===== src/rtl/cpu_pkg.sv =====
// Shared definitions for the accumulator CPU: sequencer state encoding,
// opcode constants and default parameter values.
package cpu_pkg;

  // Instruction-cycle states of the sequencer.
  typedef enum logic [2:0] {
    ST_IDLE  = 3'd0,
    ST_FETCH = 3'd1,
    ST_EXEC1 = 3'd2,
    ST_EXEC2 = 3'd3,
    ST_HALT  = 3'd4
  } state_e;

  localparam int unsigned OP_W = 4;

  // Opcode map of the instruction set.
  localparam logic [OP_W-1:0] OPC_LDA = 4'd0;
  localparam logic [OP_W-1:0] OPC_STA = 4'd1;
  localparam logic [OP_W-1:0] OPC_ADD = 4'd2;
  localparam logic [OP_W-1:0] OPC_SUB = 4'd3;
  localparam logic [OP_W-1:0] OPC_JMP = 4'd4;
  localparam logic [OP_W-1:0] OPC_JMI = 4'd5;
  localparam logic [OP_W-1:0] OPC_JEQ = 4'd6;
  localparam logic [OP_W-1:0] OPC_STP = 4'd7;
  localparam logic [OP_W-1:0] OPC_LDI = 4'd8;

  // Highest legal opcode; anything above it is illegal.
  localparam logic [OP_W-1:0] OPC_MAX_DEF = OPC_LDI;

  localparam int unsigned CNT_W_DEF = 16;

endpackage


===== src/rtl/cpu_sequencer_if.sv =====
// Control/status bundle between front panel + decoder (master) and the
// instruction-cycle sequencer (slave).
//   master drives: RUN, STEP, CLEAR, EXTRA, IR_OP
//   slave drives : IR_LOAD, FETCH, EXEC1, EXEC2, BUSY, HALTED, ILLEGAL,
//                  CYCLE_CNT, INSTR_CNT
interface cpu_sequencer_if #(
  parameter int unsigned CNT_W = 16
) ();

  logic             RUN;
  logic             STEP;
  logic             CLEAR;
  logic             EXTRA;
  logic [3:0]       IR_OP;

  logic             IR_LOAD;
  logic             FETCH;
  logic             EXEC1;
  logic             EXEC2;
  logic             BUSY;
  logic             HALTED;
  logic             ILLEGAL;
  logic [CNT_W-1:0] CYCLE_CNT;
  logic [CNT_W-1:0] INSTR_CNT;

  modport master (
    output RUN, STEP, CLEAR, EXTRA, IR_OP,
    input  IR_LOAD, FETCH, EXEC1, EXEC2, BUSY, HALTED, ILLEGAL,
           CYCLE_CNT, INSTR_CNT
  );

  modport slave (
    input  RUN, STEP, CLEAR, EXTRA, IR_OP,
    output IR_LOAD, FETCH, EXEC1, EXEC2, BUSY, HALTED, ILLEGAL,
           CYCLE_CNT, INSTR_CNT
  );

endinterface


===== src/rtl/sat_counter.sv =====
// Saturating up-counter: increments on inc, sticks at all-ones, cleared only
// by reset.
//   clk, rst_n : clock, async active-low reset
//   inc        : increment request
//   q          : current count
module sat_counter #(
  parameter int unsigned W = 16
) (
  input  logic         clk,
  input  logic         rst_n,
  input  logic         inc,
  output logic [W-1:0] q
);

  localparam logic [W-1:0] CNT_MAX = '1;

  logic [W-1:0] cnt_q;

  always_ff @(posedge clk or negedge rst_n) begin
    if (!rst_n) begin
      cnt_q <= '0;
    end else if (inc && (cnt_q != CNT_MAX)) begin
      cnt_q <= cnt_q + W'(1);
    end
  end

  assign q = cnt_q;

endmodule


===== src/rtl/cpu_sequencer.sv =====
// Instruction-cycle controller: produces one-hot FETCH/EXEC1/EXEC2 strobes,
// handles run/step/halt/clear, flags illegal opcodes and keeps saturating
// debug counters.
//   CLOCK, RESET_N : clock, async active-low reset
//   bus (slave)    : RUN/STEP/CLEAR controls, EXTRA/IR_OP from decode,
//                    phase strobes, status flags and debug counters
module cpu_sequencer
  import cpu_pkg::*;
#(
  parameter int unsigned     CNT_W  = CNT_W_DEF,
  parameter logic [OP_W-1:0] OP_STP = OPC_STP,
  parameter logic [OP_W-1:0] OP_MAX = OPC_MAX_DEF
) (
  input  logic            CLOCK,
  input  logic            RESET_N,
  cpu_sequencer_if.slave  bus
);

  state_e state_q, state_d;
  logic   illegal_q, illegal_d;
  logic   fetch_q, exec1_q, exec2_q, busy_q, halted_q;
  logic   instr_done;
  logic   cycle_inc;

  // Next-state logic; completion also drives the instruction counter.
  always_comb begin
    state_d    = state_q;
    illegal_d  = illegal_q;
    instr_done = 1'b0;
    case (state_q)
      ST_IDLE: begin
        if (bus.RUN || bus.STEP) state_d = ST_FETCH;
      end
      ST_FETCH: begin
        state_d = ST_EXEC1;
      end
      ST_EXEC1: begin
        if (bus.IR_OP > OP_MAX) begin
          state_d   = ST_HALT;
          illegal_d = 1'b1;
        end else if (bus.IR_OP == OP_STP) begin
          state_d    = ST_HALT;
          instr_done = 1'b1;
        end else if (bus.EXTRA) begin
          state_d = ST_EXEC2;
        end else begin
          instr_done = 1'b1;
          state_d    = bus.RUN ? ST_FETCH : ST_IDLE;
        end
      end
      ST_EXEC2: begin
        instr_done = 1'b1;
        state_d    = bus.RUN ? ST_FETCH : ST_IDLE;
      end
      ST_HALT: begin
        if (bus.CLEAR) begin
          state_d   = ST_IDLE;
          illegal_d = 1'b0;
        end
      end
      default: begin
        state_d = ST_IDLE;
      end
    endcase
  end

  // Every edge leaving a busy phase is one counted cycle.
  assign cycle_inc = (state_q == ST_FETCH) || (state_q == ST_EXEC1) ||
                     (state_q == ST_EXEC2);

  // State register; strobes are registered from the next state so they
  // always match the state held in state_q.
  always_ff @(posedge CLOCK or negedge RESET_N) begin
    if (!RESET_N) begin
      state_q   <= ST_IDLE;
      illegal_q <= 1'b0;
      fetch_q   <= 1'b0;
      exec1_q   <= 1'b0;
      exec2_q   <= 1'b0;
      busy_q    <= 1'b0;
      halted_q  <= 1'b0;
    end else begin
      state_q   <= state_d;
      illegal_q <= illegal_d;
      fetch_q   <= (state_d == ST_FETCH);
      exec1_q   <= (state_d == ST_EXEC1);
      exec2_q   <= (state_d == ST_EXEC2);
      busy_q    <= (state_d == ST_FETCH) || (state_d == ST_EXEC1) ||
                   (state_d == ST_EXEC2);
      halted_q  <= (state_d == ST_HALT);
    end
  end

  assign bus.IR_LOAD = fetch_q;
  assign bus.FETCH   = fetch_q;
  assign bus.EXEC1   = exec1_q;
  assign bus.EXEC2   = exec2_q;
  assign bus.BUSY    = busy_q;
  assign bus.HALTED  = halted_q;
  assign bus.ILLEGAL = illegal_q;

  sat_counter #(.W(CNT_W)) u_cycle_cnt (
    .clk   (CLOCK),
    .rst_n (RESET_N),
    .inc   (cycle_inc),
    .q     (bus.CYCLE_CNT)
  );

  sat_counter #(.W(CNT_W)) u_instr_cnt (
    .clk   (CLOCK),
    .rst_n (RESET_N),
    .inc   (instr_done),
    .q     (bus.INSTR_CNT)
  );

endmodule


===== src/flat_wrapper.sv =====
// flat-port wrapper written by rule: the top's interface ports become plain ports
module cpu_sequencer_flat import cpu_pkg::*;
#(
  parameter int unsigned     CNT_W  = CNT_W_DEF,
  parameter logic [OP_W-1:0] OP_STP = OPC_STP,
  parameter logic [OP_W-1:0] OP_MAX = OPC_MAX_DEF
)
  (CLOCK, RESET_N, bus_RUN, bus_STEP, bus_CLEAR, bus_EXTRA, bus_IR_OP, bus_IR_LOAD, bus_FETCH, bus_EXEC1, bus_EXEC2, bus_BUSY, bus_HALTED, bus_ILLEGAL, bus_CYCLE_CNT, bus_INSTR_CNT);
  cpu_sequencer_if #(.CNT_W(CNT_W)) bus_i ();
  input  logic CLOCK;
  input  logic RESET_N;
  input wire logic [$bits(bus_i.RUN)-1:0] bus_RUN;
  input wire logic [$bits(bus_i.STEP)-1:0] bus_STEP;
  input wire logic [$bits(bus_i.CLEAR)-1:0] bus_CLEAR;
  input wire logic [$bits(bus_i.EXTRA)-1:0] bus_EXTRA;
  input wire logic [$bits(bus_i.IR_OP)-1:0] bus_IR_OP;
  output wire logic [$bits(bus_i.IR_LOAD)-1:0] bus_IR_LOAD;
  output wire logic [$bits(bus_i.FETCH)-1:0] bus_FETCH;
  output wire logic [$bits(bus_i.EXEC1)-1:0] bus_EXEC1;
  output wire logic [$bits(bus_i.EXEC2)-1:0] bus_EXEC2;
  output wire logic [$bits(bus_i.BUSY)-1:0] bus_BUSY;
  output wire logic [$bits(bus_i.HALTED)-1:0] bus_HALTED;
  output wire logic [$bits(bus_i.ILLEGAL)-1:0] bus_ILLEGAL;
  output wire logic [$bits(bus_i.CYCLE_CNT)-1:0] bus_CYCLE_CNT;
  output wire logic [$bits(bus_i.INSTR_CNT)-1:0] bus_INSTR_CNT;
  assign bus_i.RUN = bus_RUN;
  assign bus_i.STEP = bus_STEP;
  assign bus_i.CLEAR = bus_CLEAR;
  assign bus_i.EXTRA = bus_EXTRA;
  assign bus_i.IR_OP = bus_IR_OP;
  assign bus_IR_LOAD = bus_i.IR_LOAD;
  assign bus_FETCH = bus_i.FETCH;
  assign bus_EXEC1 = bus_i.EXEC1;
  assign bus_EXEC2 = bus_i.EXEC2;
  assign bus_BUSY = bus_i.BUSY;
  assign bus_HALTED = bus_i.HALTED;
  assign bus_ILLEGAL = bus_i.ILLEGAL;
  assign bus_CYCLE_CNT = bus_i.CYCLE_CNT;
  assign bus_INSTR_CNT = bus_i.INSTR_CNT;
  cpu_sequencer #(.CNT_W(CNT_W), .OP_STP(OP_STP), .OP_MAX(OP_MAX)) u_core (.CLOCK(CLOCK), .RESET_N(RESET_N), .bus(bus_i));
endmodule

===== config.mk =====
export PLATFORM = asap7
export DESIGN_NAME = cpu_sequencer_flat
export DESIGN_NICKNAME = d
export VERILOG_FILES = /design/src/rtl/cpu_pkg.sv /design/src/rtl/cpu_sequencer_if.sv /design/src/rtl/sat_counter.sv /design/src/rtl/cpu_sequencer.sv /design/src/flat_wrapper.sv
export SDC_FILE = /design/constraint.sdc
export NUM_CORES = 1
export LEC_CHECK = 0
export BUFFER_PORTS_ARGS = -buffer_cell BUFx2_ASAP7_75t_R
export CAP_MARGIN = 10
export CELL_PAD_IN_SITES_DETAIL_PLACEMENT = 0
export CELL_PAD_IN_SITES_GLOBAL_PLACEMENT = 2
export CORE_ASPECT_RATIO = 0.6
export CORE_UTILIZATION = 39
export CORNER = BC
export DETAILED_ROUTE_END_ITERATION = 12
export MAX_ROUTING_LAYER = M5
export PLACE_DENSITY = 0.95
export SLEW_MARGIN = 20
export SYNTH_ARGS = -nofsm -noshare
export SYNTH_HDL_FRONTEND = slang
export SYNTH_SLANG_ARGS = --single-unit

===== constraint.sdc =====
# times in ps, capacitances in fF
create_clock -name CLOCK -period 580 [get_ports CLOCK]
set_input_delay 58 -clock CLOCK [delete_from_list [all_inputs] [get_ports CLOCK]]
set_output_delay 58 -clock CLOCK [all_outputs]
set_load 1 [all_outputs]

==> results.ini, run 1 <==
[outcome]
status=completed

[timing]
final-max-slew-violation-count=0
setup_ws_ps=347
worst_pin_slew_ps=134
max_slew_margin=0.580
period_share=0.401
fin_worst_skew_ps=2.97
whs_ps=30.7
hold_violations=0
finalSetupTns_ps=0
rsz0062_at_grt=no
max_freq_mhz=4300
setup_viol=0
min_period_ps=233

[finish]
n_antenna_cell=0
nets=310
area_delta_synth_final_pct=22.5
drive_above_1_share=0.347
nFillCells=451
fin_util=0.491
fin_area_um2=38.1

[flow_run]
cap_violations=0

[yosys]
yosysMostFrequentCell=INVx1
async_flop_share=1.00
synthTopCellsByCount=INVx1, DFFASRHQNx1, XNOR2x2
ys_types=26
ys.flop_type=DFFASRHQNx1
yosysWarnings=1
avgSynthCellArea_um2=0.147
synth_top_area_frac=0.488
synthesis.area_um2=31.1
yosysTopAreaCell=DFFASRHQNx1
yosysSeqAreaShare=0.488
synthTopCellsByArea=DFFASRHQNx1, XNOR2x2, INVx1
synth-seq-cells=40
synthCells=212

[placed_design]
dp_hpwl_um=451
dpl-instance-area_um2=37.3
gp_congestion=0.571
io_buffer_count=48
dp_slack_ps=350

[die]
die_x_um=13.5
die-area_um2=121
pin_count=49
dieHeight_um=8.92
start_util=0.401
rows=25
core_um2=77.6

[grt]
grt_pass1_wl_um=969
grt_busiest_layer=M2
grt_max_degree=41
use_m4=0.0220
grtUsageTotal=0.0824
grtUsagem3=0.103
overflow=0
use_m2=0.167
grt_pass1_vias=2064

[detailed_routing]
viasPerCell=6.22
drt_wl_total_um=593
drtAntennaViolNets=0
via_count=2178
first_pass_iters=3
post_drt_wl_per_cell_um=1.69
drc=0
dr.first_iter.drc_count=56

[power]
vdd_drop_max_mv=2.34
leakage_uw=0.0192
power.density_nw_per_um2=11800

[setup_path]
cpMostUsedCell=OR4x2
crit_fanout=14
required_ps=610
crit_chain=OR4x2 > OR4x2 > NOR3x1 > OR5x1 > XNOR2x2
worst_path_largest_cell_delay_ps=51
cp_num_buf_inv=0
start_kind=flop
crit_family=simple AND/OR/NAND/NOR gates
critPathKind=flop to flop
critical_path_arrival_ps=263
crit_slowest_cell=DFFASRHQNx1
crit_path_end_kind=flop

[clocking]
htree_levels=2
numCtsBuffers=5
cts_tree=done
clockBufferDepth=2
cts_root_buffer=BUFx4
clk_latency_ps=42
ctsResizeCount=0
clkTransAtPathRegs_ps=17
cts_sinks=40
cts_hold_buf=0
post-cts-setup-buffer-count=0

[min_path]
hold_class=input pin to flop

-- flip-flops by register name, summed over array words and instances, names as in the netlist --
signal and flops:
u_core.bus.EXEC2 1, u_core.u_cycle_cnt.q 16, u_core.bus.HALTED 1, u_core.bus.ILLEGAL 1, u_core.u_instr_cnt.q 16, u_core.bus.BUSY 1, u_core.state_q 2, u_core.bus.FETCH 1
u_core.bus.EXEC1 1
-- layout by cell type (no fill, tap or decap), drive strengths merged, types with 3 or more instances in the layout --
| cell | netlist | layout |
|---|---|---|
| INV | 44 | 44 |
| OR2 | 7 | 7 |
| BUF | 6 | 55 |
| OR4 | 18 | 18 |
| AND2 | 3 | 3 |
| AO21 | 4 | 4 |
| AND3 | 7 | 7 |
| NOR2 | 8 | 8 |
| OR3 | 19 | 19 |
| XNOR2 | 23 | 23 |
| DFFASRHQN | 40 | 40 |
| OA21 | 7 | 7 |
| NAND2 | 8 | 8 |
| OR5 | 8 | 8 |
| TIEHI | 1 | 40 |
-- final cells by class --
type	instances	area (um2)	share of cell area
Sequential cell	40	15.2	0.398
Multi-Input combinational cell	121	13.5	0.354
Timing Repair Buffer	48	3.50	0.0918
Inverter	44	1.92	0.0505
Tie cell	40	1.75	0.0459
Tap cell	50	1.46	0.0383
Clock buffer	7	0.816	0.0214
-- layer usage --
layer | up-vias | routed length, um
M7 | - | 0
M6 | 0 | 0
M3 | 114 | 241
M4 | 33 | 49
M1 | 825 | -
M2 | 1206 | 278
M5 | 0 | 23
-- metrics by stage --
stage	instances	total power [uW]
3_5_place_dp	343	388
3_3_place_gp	343	386
2_1_floorplan	251	334
6_report	350	451
5_1_grt	350	470
4_1_cts	350	455
-- final timing paths --
| kind | start | end | slack (ps) | depth (start not counted) |
|---|---|---|---|---|
| max | u_core.u_instr_cnt.q[0] | u_core.u_instr_cnt.q[8] | 347 | 5 |
| min | bus_EXTRA | u_core.bus.EXEC2 | 31 | 2 |
| max reg2reg | u_core.u_instr_cnt.q[0] | u_core.u_instr_cnt.q[8] | 347 | 5 |
| min reg2reg | u_core.u_cycle_cnt.q[15] | u_core.u_cycle_cnt.q[15] | 42 | 1 |
| max in group asynchronous | RESET_N | u_core.u_instr_cnt.q[9] | 513 | 1 |
| min in group asynchronous | RESET_N | u_core.u_cycle_cnt.q[1] | 38 | 1 |
-- where the power goes --
| part | switching, uW | total (uW) | internal, uW |
|---|---|---|---|
| combinational | 93.3 | 201 | 108 |
| sequential | 38.8 | 182 | 144 |
| clock | 33.2 | 67.7 | 34.5 |
| total | 165 | 451 | 286 |
-- kinds of logic after synthesis --
logic type             Yosys count  share of synthesized area
AND/OR/NAND/NOR                 81                      0.257
buffers and inverters           50                     0.0774
flip-flops                      40                      0.488
XOR/XNOR                        23                      0.120
AO/OA/AOI/OAI                   17                     0.0567
other                            1                    0.00141
Note: power is estimated with default switching activity, not from simulation.
==> run 2: changes to the inputs <==
--- a/config.mk
+++ b/config.mk
@@ -10,11 +10,11 @@
 export CELL_PAD_IN_SITES_DETAIL_PLACEMENT = 0
 export CELL_PAD_IN_SITES_GLOBAL_PLACEMENT = 2
 export CORE_ASPECT_RATIO = 0.6
-export CORE_UTILIZATION = 39
+export CORE_UTILIZATION = 33
 export CORNER = BC
 export DETAILED_ROUTE_END_ITERATION = 12
 export MAX_ROUTING_LAYER = M5
-export PLACE_DENSITY = 0.95
+export PLACE_DENSITY = 0.89
 export SLEW_MARGIN = 20
 export SYNTH_ARGS = -nofsm -noshare
 export SYNTH_HDL_FRONTEND = slang
==> constraint.sdc (replaced) <==
# times in ps, capacitances in fF
create_clock -name CLOCK -period 190 [get_ports CLOCK]
set_input_delay 19 -clock CLOCK [delete_from_list [all_inputs] [get_ports CLOCK]]
set_output_delay 19 -clock CLOCK [all_outputs]
set_load 1 [all_outputs]
==> run 2 against run 1 <==
Effect of this change:
- the run now ends with hold timing, setup timing unresolved
- total power increased to 3.4 times the previous value
- first-iteration DRC count shrank 20%
- sequential share of layout area decreased by 3.7 points
- count of clock-buffer cells in the layout did not move
- core utilization down 2.9 points
- register-to-register slack got worse by 370 ps
- wire length rose by 4.6%
- final cell count is 12% higher
- fmax rose by 11%
- die area increased by 15%
- cell area up 10%
- non-clock buffer count is 38 higher
==> results.ini, run 2 (synthesized netlist as in run 1, its figures left out) <==
[finish]
fin_util=0.462  ; was 0.491
layout_commonest_cell=BUFx2  ; unchanged
area_delta_synth_final_pct=35.1  ; was 22.5%
nets=348  ; was 310
drive_above_1_share=0.428  ; was 0.347
n_antenna_cell=0  ; unchanged
final_cell_mix=BUFx2, INVx1, DFFASRHQNx1, TIEHIx1, BUFx3  ; was BUFx2, INVx1, DFFASRHQNx1, TIEHIx1, XNOR2x2
fin_area_um2=42.0  ; was 38.1 um2

[clocking]
cts_sinks=40  ; unchanged
clk_latency_ps=42  ; about the same
numCtsBuffers=5  ; unchanged
htree_levels=2  ; unchanged
clkTransAtPathRegs_ps=19  ; was 17 ps
clockBufferDepth=2  ; unchanged
cts_root_buffer=BUFx4  ; unchanged
cts_tree=done  ; unchanged

[die]
die-area_um2=138  ; was 121 um2
dieHeight_um=9.52  ; was 8.92 um
die_x_um=14.5  ; was 13.5 um
pin_count=49  ; unchanged
start_util=0.342  ; was 0.401
core_um2=90.9  ; was 77.6 um2
rows=27  ; was 25

[placed_design]
gp_congestion=0.585  ; was 0.571
dpl-instance-area_um2=40.3  ; was 37.3 um2
io_buffer_count=48  ; unchanged
dp_hpwl_um=484  ; was 451 um
dp_slack_ps=-19.2  ; was 350 ps

[timing]
max_slew_margin=0.536  ; was 0.580
setup_ws_ps=-19.2  ; was 347 ps
whs_ps=-7.60  ; was 30.7 ps
final-max-slew-violation-count=0  ; unchanged
rsz0062_at_grt=yes  ; was no
fin_worst_skew_ps=2.77  ; was 2.97 ps
worst_pin_slew_ps=149  ; was 134 ps
hold_violations=5  ; was 0
max_freq_mhz=4780  ; was 4300 MHz
setup_viol=28  ; was 0
min_period_ps=209  ; was 233 ps
period_share=1.10  ; was 0.401

[detailed_routing]
viasPerCell=6.01  ; was 6.22
drtAntennaViolNets=0  ; unchanged
drc=0  ; unchanged
drt_wl_total_um=620  ; was 593 um
via_count=2360  ; was 2178
highest_layer=M5  ; unchanged
post_drt_wl_per_cell_um=1.58  ; was 1.69 um
dr.first_iter.drc_count=45  ; was 56
routed-wl-m4_um=49  ; unchanged
wl_m2_um=281  ; was 278 um
route.m3.wl_um=265  ; was 241 um
first_pass_iters=3  ; unchanged

[grt]
grt_pass1_wl_um=1010  ; was 969 um
grt_pass1_vias=2187  ; was 2064
grtUsageTotal=0.0737  ; was 0.0824
grt_max_degree=41  ; unchanged
overflow=0  ; unchanged

[setup_path]
crit_family=simple AND/OR/NAND/NOR gates  ; unchanged
crit_path_end_kind=flop  ; unchanged
required_ps=219  ; was 610 ps
worst_path_largest_cell_delay_ps=45  ; was 51 ps
cpMostUsedCell=OR4x2  ; unchanged
crit_slowest_cell=DFFASRHQNx1  ; unchanged
crit_fanout=4  ; was 14
reg2reg_slack_ps=-19  ; was 347 ps
critical_path_arrival_ps=238  ; was 263 ps
cp_num_buf_inv=0  ; unchanged
start_kind=flop  ; unchanged
crit_chain=OR4x2 > OR4x2 > OR5x1 > OR4x2 > XNOR2x1  ; was OR4x2 > OR4x2 > NOR3x1 > OR5x1 > XNOR2x2
critPathKind=flop to flop  ; unchanged

[power]
vdd_drop_max_mv=5.81  ; was 2.34 mV
power.density_nw_per_um2=37100  ; was 11800 nW/um2
leakage_uw=0.0236  ; was 0.0192 uW

[flow_run]
cap_violations=0  ; unchanged

[min_path]
hold_class=input pin to async pin  ; was input pin to flop

[outcome]
violations=hold timing, setup timing
status=finished with violations  ; was completed

[run 2: worst paths after layout]
path | start | end | cells after the start
worst max-delay path | u_core.u_instr_cnt.q[1] | u_core.u_instr_cnt.q[11] | 5
worst min-delay path | RESET_N | u_core.u_instr_cnt.q[15] | 1
worst max register to register | u_core.u_instr_cnt.q[1] | u_core.u_instr_cnt.q[11] | 5
worst min register to register | u_core.u_instr_cnt.q[12] | u_core.u_instr_cnt.q[12] | 2
max in group asynchronous | RESET_N | u_core.u_cycle_cnt.q[15] | 1
min in group CLOCK | bus_IR_OP[2] | u_core.bus.EXEC2 | 3
[run 2: cell type report]
| type | instances | area, um2 |
|---|---|---|
| fillers | 488 | 48.9 |
| clock buffers | 7 | 0.816 |
| repair buffers | 86 | 7.14 |
| tie cells | 40 | 1.75 |
| clock inverters | 1 | 0.0729 |
| flip-flops and latches | 40 | 15.2 |
| well taps | 54 | 1.57 |
| multi-input cells | 121 | 13.6 |
| inverters | 44 | 1.92 |
[run 2: what timing repair did]
action,4_1_cts,5_1_grt
pin swaps,8,13
resized for setup,1,2
setup buffers,3,3
hold buffers,2,0
endpoints found under the setup margin,26,29
endpoints found under the hold margin,2,0
[run 2: worst register-to-register path: cells and delay by family, from the launching register on]
family	cells	stage delay, ps
XOR/XNOR	1	10
flip-flops	1	45
AND/OR/NAND/NOR	4	141
[run 2: power breakdown]
part           internal [uW]  switching (uW)
combinational            463             363
clock                    108             107
sequential               438            77.5
total                   1010             547
[run 2: stage by stage]
stage	setup TNS (ps)	hold slack, ps	std cells	power (uW)
after floorplan	-297	2.10	251	1030
after global placement	-191	37.3	377	1310
after detailed placement	-222	37.0	377	1320
after CTS	-201	0.878	390	1550
after global routing	-399	1.93	393	1620
final	-272	-7.60	393	1560
[run 2: routing by layer]
metal | GRT usage | vias up
M1 | - | 903
M2 | 0.143 | 1311
M3 | 0.100 | 117
M4 | 0.0160 | 29
M5 | 0.0184 | 0
M6 | - | 0
M7 | - | -
==> run 3: changes to the inputs <==
--- a/config.mk
+++ b/config.mk
@@ -10,8 +10,10 @@
 export CELL_PAD_IN_SITES_DETAIL_PLACEMENT = 0
 export CELL_PAD_IN_SITES_GLOBAL_PLACEMENT = 2
 export CORE_ASPECT_RATIO = 0.6
+export CORE_MARGIN = 1
 export CORE_UTILIZATION = 33
 export CORNER = BC
+export CTS_CLUSTER_SIZE = 16
 export DETAILED_ROUTE_END_ITERATION = 12
 export MAX_ROUTING_LAYER = M5
 export PLACE_DENSITY = 0.89
==> constraint.sdc (replaced) <==
# times in ps, capacitances in fF
create_clock -name CLOCK -period 190 [get_ports CLOCK]
set_input_delay 9.5 -clock CLOCK [delete_from_list [all_inputs] [get_ports CLOCK]]
set_output_delay 9.5 -clock CLOCK [all_outputs]
set_load 1 [all_outputs]
==> run 3 against run 2 <==
Effect of this change:
- the flow still finishes with violations (hold timing, setup timing)
- clock power about the same
- die area unchanged
- critical path depth unchanged
- largest cell class unchanged
- highest routed layer unchanged
==> results.ini, run 3 (synthesized netlist as in run 1, its figures left out) <==
[timing]
hold_violations=3  ; was 5
fin_worst_skew_ps=2.79  ; was 2.77 ps
max_slew_margin=0.566  ; was 0.536
period_share=1.10  ; about the same
whs_ps=-3.25  ; was -7.60 ps
worst_pin_slew_ps=139  ; was 149 ps
finalSetupTns_ps=-270  ; was -272 ps
max_freq_mhz=4780  ; about the same
final-max-slew-violation-count=0  ; unchanged
rsz0062_at_grt=yes  ; unchanged
min_period_ps=209  ; about the same
setup_viol=28  ; unchanged
setup_ws_ps=-19.1  ; was -19.2 ps

[clocking]
cts_sinks=40  ; unchanged
clockBufferDepth=2  ; unchanged
numCtsBuffers=5  ; unchanged
clkTransAtPathRegs_ps=20  ; was 19 ps
cts_tree=done  ; unchanged
cts_root_buffer=BUFx4  ; unchanged
clk_latency_ps=43  ; was 42 ps
htree_levels=2  ; unchanged

[die]
start_util=0.342  ; unchanged
die_x_um=14.5  ; unchanged
die-area_um2=138  ; unchanged
core_um2=90.9  ; unchanged
rows=27  ; unchanged
dieHeight_um=9.52  ; unchanged
pin_count=49  ; unchanged

[power]
power.density_nw_per_um2=36800  ; was 37100 nW/um2
leakage_uw=0.0239  ; was 0.0236 uW
vdd_drop_max_mv=5.86  ; was 5.81 mV

[finish]
layout_commonest_cell=BUFx2  ; unchanged
fin_util=0.466  ; was 0.462
fin_area_um2=42.4  ; was 42.0 um2
n_antenna_cell=0  ; unchanged
nets=353  ; was 348
area_delta_synth_final_pct=36.2  ; was 35.1%
final_cell_mix=BUFx2, INVx1, DFFASRHQNx1, TIEHIx1, BUFx3  ; unchanged
nFillCells=491  ; was 488
drive_above_1_share=0.436  ; was 0.428

[flow_run]
cap_violations=0  ; unchanged

[setup_path]
crit_path_end_kind=flop  ; unchanged
crit_fanout=4  ; unchanged
required_ps=219  ; about the same
critical_path_arrival_ps=238  ; about the same
reg2reg_slack_ps=-19  ; about the same
critPathKind=flop to flop  ; unchanged
regToRegEndpoint=u_core.u_instr_cnt.q[11]  ; unchanged
start_kind=flop  ; unchanged
r2r_start=u_core.u_instr_cnt.q[1]  ; unchanged
reg2reg_depth=5  ; unchanged

[detailed_routing]
wl_m2_um=284  ; was 281 um
drt_wl_total_um=619  ; was 620 um
dr.first_iter.drc_count=51  ; was 45
drc=0  ; unchanged
first_pass_iters=3  ; unchanged
routed-wl-m4_um=49  ; unchanged
route.m3.wl_um=261  ; was 265 um
via_count=2341  ; was 2360
drtAntennaViolNets=0  ; unchanged
viasPerCell=5.88  ; was 6.01
post_drt_wl_per_cell_um=1.56  ; was 1.58 um

[outcome]
status=finished with violations  ; unchanged
violations=hold timing, setup timing  ; unchanged

[min_path]
hold_class=input pin to async pin  ; unchanged

[placed_design]
dp_hpwl_um=484  ; unchanged
dpl-instance-area_um2=40.3  ; unchanged
gp_congestion=0.585  ; unchanged
io_buffer_count=48  ; unchanged

[grt]
grt_pass1_wl_um=1020  ; was 1010 um
grt_pass1_vias=2210  ; was 2187
grtUsageTotal=0.0741  ; was 0.0737
overflow=0  ; unchanged
grt_max_degree=41  ; unchanged

[run 3: cell count changes in the layout (fill, tap and decap cells not counted)]
cell	previous run	this run
BUFx2	51	56
[run 3: worst max-delay path, stage by stage, from the launching register on]
cell         delay [ps]
DFFASRHQNx1          45
OR4x2                34
OR4x2                39
OR5x1                34
OR4x2                32
XNOR2x1              10
[run 3: cell type report]
class / count / area (um2) / share of cell area
Timing Repair Buffer: 91 / 7.51 / 0.177
Tap cell: 54 / 1.57 / 0.0372
Clock inverter: 1 / 0.0729 / 0.00172
Sequential cell: 40 / 15.2 / 0.358
Clock buffer: 7 / 0.816 / 0.0193
Inverter: 44 / 1.92 / 0.0454
Tie cell: 40 / 1.75 / 0.0413
Multi-Input combinational cell: 121 / 13.6 / 0.320
[run 3: worst max path at each step]
stage                                       start                  endpoint  slack (ps)  cells after the start
after global placement    u_core.u_instr_cnt.q[0]  u_core.u_instr_cnt.q[11]         -17                      5
final                     u_core.u_instr_cnt.q[1]  u_core.u_instr_cnt.q[11]         -19                      5
after detailed placement  u_core.u_instr_cnt.q[0]  u_core.u_instr_cnt.q[11]         -19                      5
after CTS                 u_core.u_instr_cnt.q[0]  u_core.u_instr_cnt.q[14]         -19                      6
after global routing      u_core.u_instr_cnt.q[1]  u_core.u_instr_cnt.q[11]         -24                      5
after floorplan           u_core.u_instr_cnt.q[0]  u_core.u_instr_cnt.q[11]         -22                      5
[run 3: repair_timing]
| action | in CTS | in global routing |
|---|---|---|
| hold endpoints to repair | 45 | 0 |
| gates resized for setup | 1 | 2 |
| hold buffers | 7 | 0 |
| endpoints found under the setup margin | 26 | 29 |
| pin swaps | 8 | 13 |
| setup buffers | 3 | 3 |
[run 3: metrics by stage]
step | hold WS, ps | setup WS, ps | cells | power, uW
after global routing | 3.48 | -23.9 | 398 | 1620
after detailed placement | 27.5 | -19.2 | 377 | 1320
after CTS | 1.44 | -18.5 | 395 | 1550
after floorplan | -7.40 | -21.6 | 251 | 1030
final | -3.25 | -19.1 | 398 | 1560
after global placement | 27.8 | -17.0 | 377 | 1310
[run 3: report_power, final]
part | internal (uW) | switching (uW) | total [uW]
combinational | 466 | 363 | 829
sequential | 438 | 77.4 | 515
clock | 108 | 107 | 215
[run 3: routing by layer]
metal	part of all wire	GRT usage	vias to the layer above
M1	-	-	913
M2	0.46	0.144	1282
M3	0.42	0.100	117
M4	0.079	0.0163	29
M5	0.040	0.0194	0
M6	0	-	0
M7	0	-	-
